===== config.mk =====
export PLATFORM = ihp-sg13g2
export DESIGN_NAME = fp_operand_assembler
export DESIGN_NICKNAME = d
export VERILOG_FILES = /design/src/rtl/fp_operand_assembler.sv
export SDC_FILE = /design/constraint.sdc
export NUM_CORES = 1
export LEC_CHECK = 0
export BUFFER_PORTS_ARGS = -buffer_cell sg13g2_buf_2
export CAP_MARGIN = 20
export CORE_AREA = 20 20 201 204
export DETAILED_ROUTE_END_ITERATION = 12
export DIE_AREA = 0 0 221 224
export PLACE_DENSITY_LB_ADDON = 0.1
export SLEW_MARGIN = 20
export SYNTH_ARGS = -nofsm -noshare
export SYNTH_HDL_FRONTEND = slang
export SYNTH_SLANG_ARGS = --single-unit

===== constraint.sdc =====
create_clock -name clk -period 1.6 [get_ports clk]
set_clock_uncertainty 0.15 [all_clocks]
set_input_delay 0.16 -clock clk [delete_from_list [all_inputs] [get_ports clk]]
set_output_delay 0.16 -clock clk [all_outputs]
set_load 0.01 [all_outputs]

===== src/rtl/fp_operand_assembler.sv =====
// Byte-serial operand assembler: packs DATA_W-bit bytes into NUM_WORDS words and
// hands complete bundles downstream, with one extra bundle held while stalled.
module fp_operand_assembler #(
  parameter int DATA_W         = 8,
  parameter int BYTES_PER_WORD = 4,
  parameter int NUM_WORDS      = 2,
  parameter int MSB_FIRST      = 1
) (
  input  logic                                         clk,
  input  logic                                         reset,
  input  logic [DATA_W-1:0]                            din,
  input  logic                                         din_valid,
  output logic                                         in_ready,
  input  logic                                         frame_clr,
  output logic [NUM_WORDS*BYTES_PER_WORD*DATA_W-1:0]   operands,
  output logic                                         out_valid,
  input  logic                                         out_ready,
  output logic [$clog2(NUM_WORDS*BYTES_PER_WORD+1)-1:0] byte_cnt,
  output logic                                         overrun
);

  localparam int W     = DATA_W * BYTES_PER_WORD;
  localparam int TOTAL = NUM_WORDS * BYTES_PER_WORD;
  localparam int OPW   = NUM_WORDS * W;
  localparam int CW    = $clog2(TOTAL + 1);
  localparam logic [CW-1:0] LAST = CW'(TOTAL - 1);

  // Handshakes: a byte moves when din_valid && in_ready; a bundle moves when
  // out_valid && out_ready. Neither ready depends on its own valid.

  logic [OPW-1:0] collect;
  logic [OPW-1:0] coll_ins;
  logic           pending;
  logic           accept;
  logic           last_byte;
  logic           slot_free;

  // Bit offset of frame byte i inside the bundle; word 0 sits at the top.
  function automatic int byte_off(input int i);
    int k;
    int p;
    int lane;
    k    = i / BYTES_PER_WORD;
    p    = i % BYTES_PER_WORD;
    lane = (MSB_FIRST != 0) ? (BYTES_PER_WORD - 1 - p) : p;
    return (NUM_WORDS - 1 - k) * W + lane * DATA_W;
  endfunction

  assign in_ready  = !pending;
  assign accept    = din_valid && in_ready && !frame_clr;
  assign last_byte = (byte_cnt == LAST);
  assign slot_free = !out_valid || out_ready;

  always_comb begin
    coll_ins = collect;
    for (int i = 0; i < TOTAL; i++) begin
      if (byte_cnt == CW'(i)) coll_ins[byte_off(i) +: DATA_W] = din;
    end
  end

  always_ff @(posedge clk) begin
    if (!reset) begin
      operands  <= '0;
      out_valid <= 1'b0;
      byte_cnt  <= '0;
      overrun   <= 1'b0;
      pending   <= 1'b0;
      collect   <= '0;
    end else begin
      if (out_valid && out_ready) out_valid <= 1'b0;
      if (frame_clr) begin
        byte_cnt <= '0;
        pending  <= 1'b0;
        overrun  <= 1'b0;
        collect  <= '0;
      end else begin
        if (pending && out_ready) begin
          operands  <= collect;
          out_valid <= 1'b1;
          pending   <= 1'b0;
        end
        if (accept) begin
          collect <= coll_ins;
          if (last_byte) begin
            byte_cnt <= '0;
            // A free slot takes the bundle directly; otherwise park it.
            if (slot_free) begin
              operands  <= coll_ins;
              out_valid <= 1'b1;
            end else begin
              pending <= 1'b1;
            end
          end else begin
            byte_cnt <= byte_cnt + CW'(1);
          end
        end else if (din_valid) begin
          overrun <= 1'b1;
        end
      end
    end
  end

endmodule

==> results.sh <==
export IMPL_first_pass_iters=4
export IMPL_critPathArrivalTime_ns=1.56
export IMPL_grt_use_metal3_pct=13.4
export IMPL_max_freq_mhz=686
export IMPL_fin_area_sq_um=16500
export IMPL_via_per_inst=5.52
export IMPL_grt_pass1_wl_mm=43.5
export IMPL_power_density_nw_per_um2=556
export IMPL_cts_tree="done"
export IMPL_busiest_layer="Metal2"
export IMPL_maxSlewViolCount=0
export IMPL_cts_sinks=135
export IMPL_grt_max_degree=17
export IMPL_fillers=1902
export IMPL_synth_top_area_cell="dfrbpq_1"
export IMPL_fp_dieW_um=221
export IMPL_path_clk_slew_ns=0.03
export IMPL_clk_latency_ns=0.37
export IMPL_vias=6082
export IMPL_antenna_cells=0
export IMPL_irDropWorstVdd_v=0.0126
export IMPL_outcome="finished, violations left"
export IMPL_dp_hpwl_mm=21.6
export IMPL_synth_seq_cells=135
export IMPL_drive_gt1_share_pct=14.6
export IMPL_hold_violations=0
export IMPL_worstPathMaxFanout=8
export IMPL_grt_pass1_vias=6335
export IMPL_clockRootBuffer="buf_8"
export IMPL_grtUsagemetal4_pct=0.0612
export IMPL_relSlewSlack_pct=84.7
export IMPL_critPathLaunchType="register"
export IMPL_cts_htree_levels=5
export IMPL_yosys_warnings=1
export IMPL_drcViolationCount=0
export IMPL_std_cell_rows=47
export IMPL_cts_path_max_buffers=3
export IMPL_cp_required_ns=1.70
export IMPL_finalWorstPathRequiredPeriod_ns=1.46
export IMPL_wl_per_cell_um=25.8
export IMPL_drt_iter0_drc=305
export IMPL_finalSetupViolCount=0
export IMPL_grt_use_total_pct=7.74
export IMPL_ys_types=33
export IMPL_synth_area_leaders="dfrbpq_1 (51%), a221oi_1 (5.4%), nand2_1 (5.1%)"
export IMPL_cts_setup_buffers=0
export IMPL_rsz0062_at_grt="no"
export IMPL_wl_mm=28.4
export IMPL_port_buffers=83
export IMPL_antenna_found_initial=0
export IMPL_die_area_sq_um=49500
export IMPL_grt_ovfl_total=0
export IMPL_p_leak_nw=1060
export IMPL_worstMarginPinSlew_ns=0.382
export IMPL_worst_setup_path_end_kind="register"
export IMPL_io_pins=84
export IMPL_drv_fanout=1
export IMPL_synth_area_per_cell_sq_um=16.3
export IMPL_seq_area_frac_synth_pct=51.3
export IMPL_grtUsagemetal2_pct=17.8
export IMPL_synth_top_cell_area_share_pct=51.3
export IMPL_nNetsFinal=1109
export IMPL_nWellTaps=0
export IMPL_ant_nets=0
export IMPL_initial_core_util_pct=40.2
export IMPL_period_share_pct=91.1
export IMPL_place_gp_congestion=0.508
export IMPL_design_core_area_sq_um=32100
export IMPL_dpl_instance_area_sq_um=14700
export IMPL_die_height_um=224
export IMPL_final_core_util_pct=51.3
export IMPL_finalSetupTns_ns=0
export IMPL_cts_buffers=49
export IMPL_areaGrowthSynthToFinish_pct=27.6
export IMPL_worstSetupPathType="reg2reg"
export IMPL_syn_area_sq_um=12900
export IMPL_violations="max-fanout violations"
export IMPL_hp_class="reg2reg"
export IMPL_drv_cap=0
export IMPL_netlist_instances=789
## per-layer routing
layer / part of all wire, % / up-vias / wire length (um)
Metal1: - / 3305 / -
Metal2: 51 / 2705 / 14600
Metal3: 47 / 72 / 13300
Metal4: 1.9 / 0 / 544
Metal5: 0 / - / 0
## flip-flops by register name, summed over array words and instances (netlist names)
| name | cells |
|---|---|
| byte_cnt | 4 |
| pending | 1 |
| overrun | 1 |
| operands | 64 |
| collect | 64 |
| out_valid | 1 |
## kinds of logic (layout without fill, tap and decap cells)
kind of cell / count (synthesis) / after routing / synth area share [%]
xor gates and xnor gates: 3 / 3 / 0.338
DFF: 135 / 135 / 51.3
muxes: 31 / 31 / 4.36
buffers and inverters: 151 / 329 / 9.55
and+or+nand+nor: 268 / 268 / 17.7
AOI/OAI and AO/OA: 200 / 200 / 16.7
other: 1 / 135 / 0.0563
## placed cells by master, fill, tap and decap left out
cell           count
a221oi_1          48
nor3_2             1
nor4_2             2
a21oi_2            1
mux2_1            31
inv_1             75
nor2b_1           18
xnor2_1            2
nor2_1            44
buf_1             87
dfrbpq_1         135
buf_2             94
nor2b_2            1
nand3_1           11
or2_1              2
and2_1            21
tiehi            135
buf_4              7
a22oi_1           26
and3_1             8
nor4_1             1
or4_1              2
buf_8             38
and4_1             2
a21o_1             9
a21oi_1           64
nand4_1            1
nand2b_1          12
dlygate4sd3_1     12
nor3_1            51
o21ai_1           52
xor2_1             1
buf_16            16
nand2_1           90
nor2_2             1
## layout make-up
type	instances	area, sq um	area share (%)
sequential	135	6610	40.2
multi-input combinational	502	5050	30.7
timing repair buffer	205	1900	11.5
clock buffer	49	1500	9.14
tie	135	980	5.95
inverter	68	370	2.25
clock inverter	7	38.1	0.232
## final timing paths
path	cells after the start	end	start	slack, ns
max reg2reg	6	operands[20]	byte_cnt[0]	0.14
min	2	operands[48]	operands[48]	0.14
max	6	operands[20]	byte_cnt[0]	0.14
min reg2reg	2	operands[48]	operands[48]	0.14
## cells in the mapped netlist
master / n
dfrbpq_1: 135
nand2_1: 90
inv_1: 68
a21oi_1: 64
o21ai_1: 52
nor3_1: 51
a221oi_1: 48
buf_1: 47
nor2_1: 45
mux2_1: 31
a22oi_1: 26
buf_2: 24
and2_1: 21
nor2b_1: 18
nand2b_1: 12
nand3_1: 11
a21o_1: 9
and3_1: 8
buf_4: 5
buf_8: 4
buf_16: 3
and4_1: 2
nor4_2: 2
or2_1: 2
or4_1: 2
xnor2_1: 2
a21oi_2: 1
nand4_1: 1
nor2b_2: 1
nor3_2: 1
nor4_1: 1
tiehi: 1
xor2_1: 1
## report_power, final
part	internal, mW	switching [mW]
Combinational	0.0963	0.208
Clock	2.97	1.25
Sequential	4.60	0.0120
## per-stage QoR
step / power [mW] / std cells / hold slack [ns] / setup slack (ns)
floorplan: 4.84 / 923 / 0.0687 / 0.173
global placement: 4.93 / 1033 / 0.138 / 0.119
detailed placement: 4.93 / 1033 / 0.135 / 0.104
CTS: 9.20 / 1101 / 0.147 / 0.0854
global route: 9.42 / 1101 / 0.165 / 0.0196
finish: 9.15 / 1101 / 0.143 / 0.142
## worst max-delay path, stage by stage, from the launching register on
cell	delay, ns
dfrbpq_1	0.24
nor2b_2	0.15
nand4_1	0.14
buf_1	0.17
a21oi_2	0.15
buf_4	0.17
mux2_1	0.17
## repair_timing
item / CTS / global route
hold endpoints to repair: 29 / 0
setup endpoints to repair: 0 / 11
hold buffers: 12 / 0
resized for setup: 0 / 1
No activity file was read; power rests on OpenSTA's default activity.
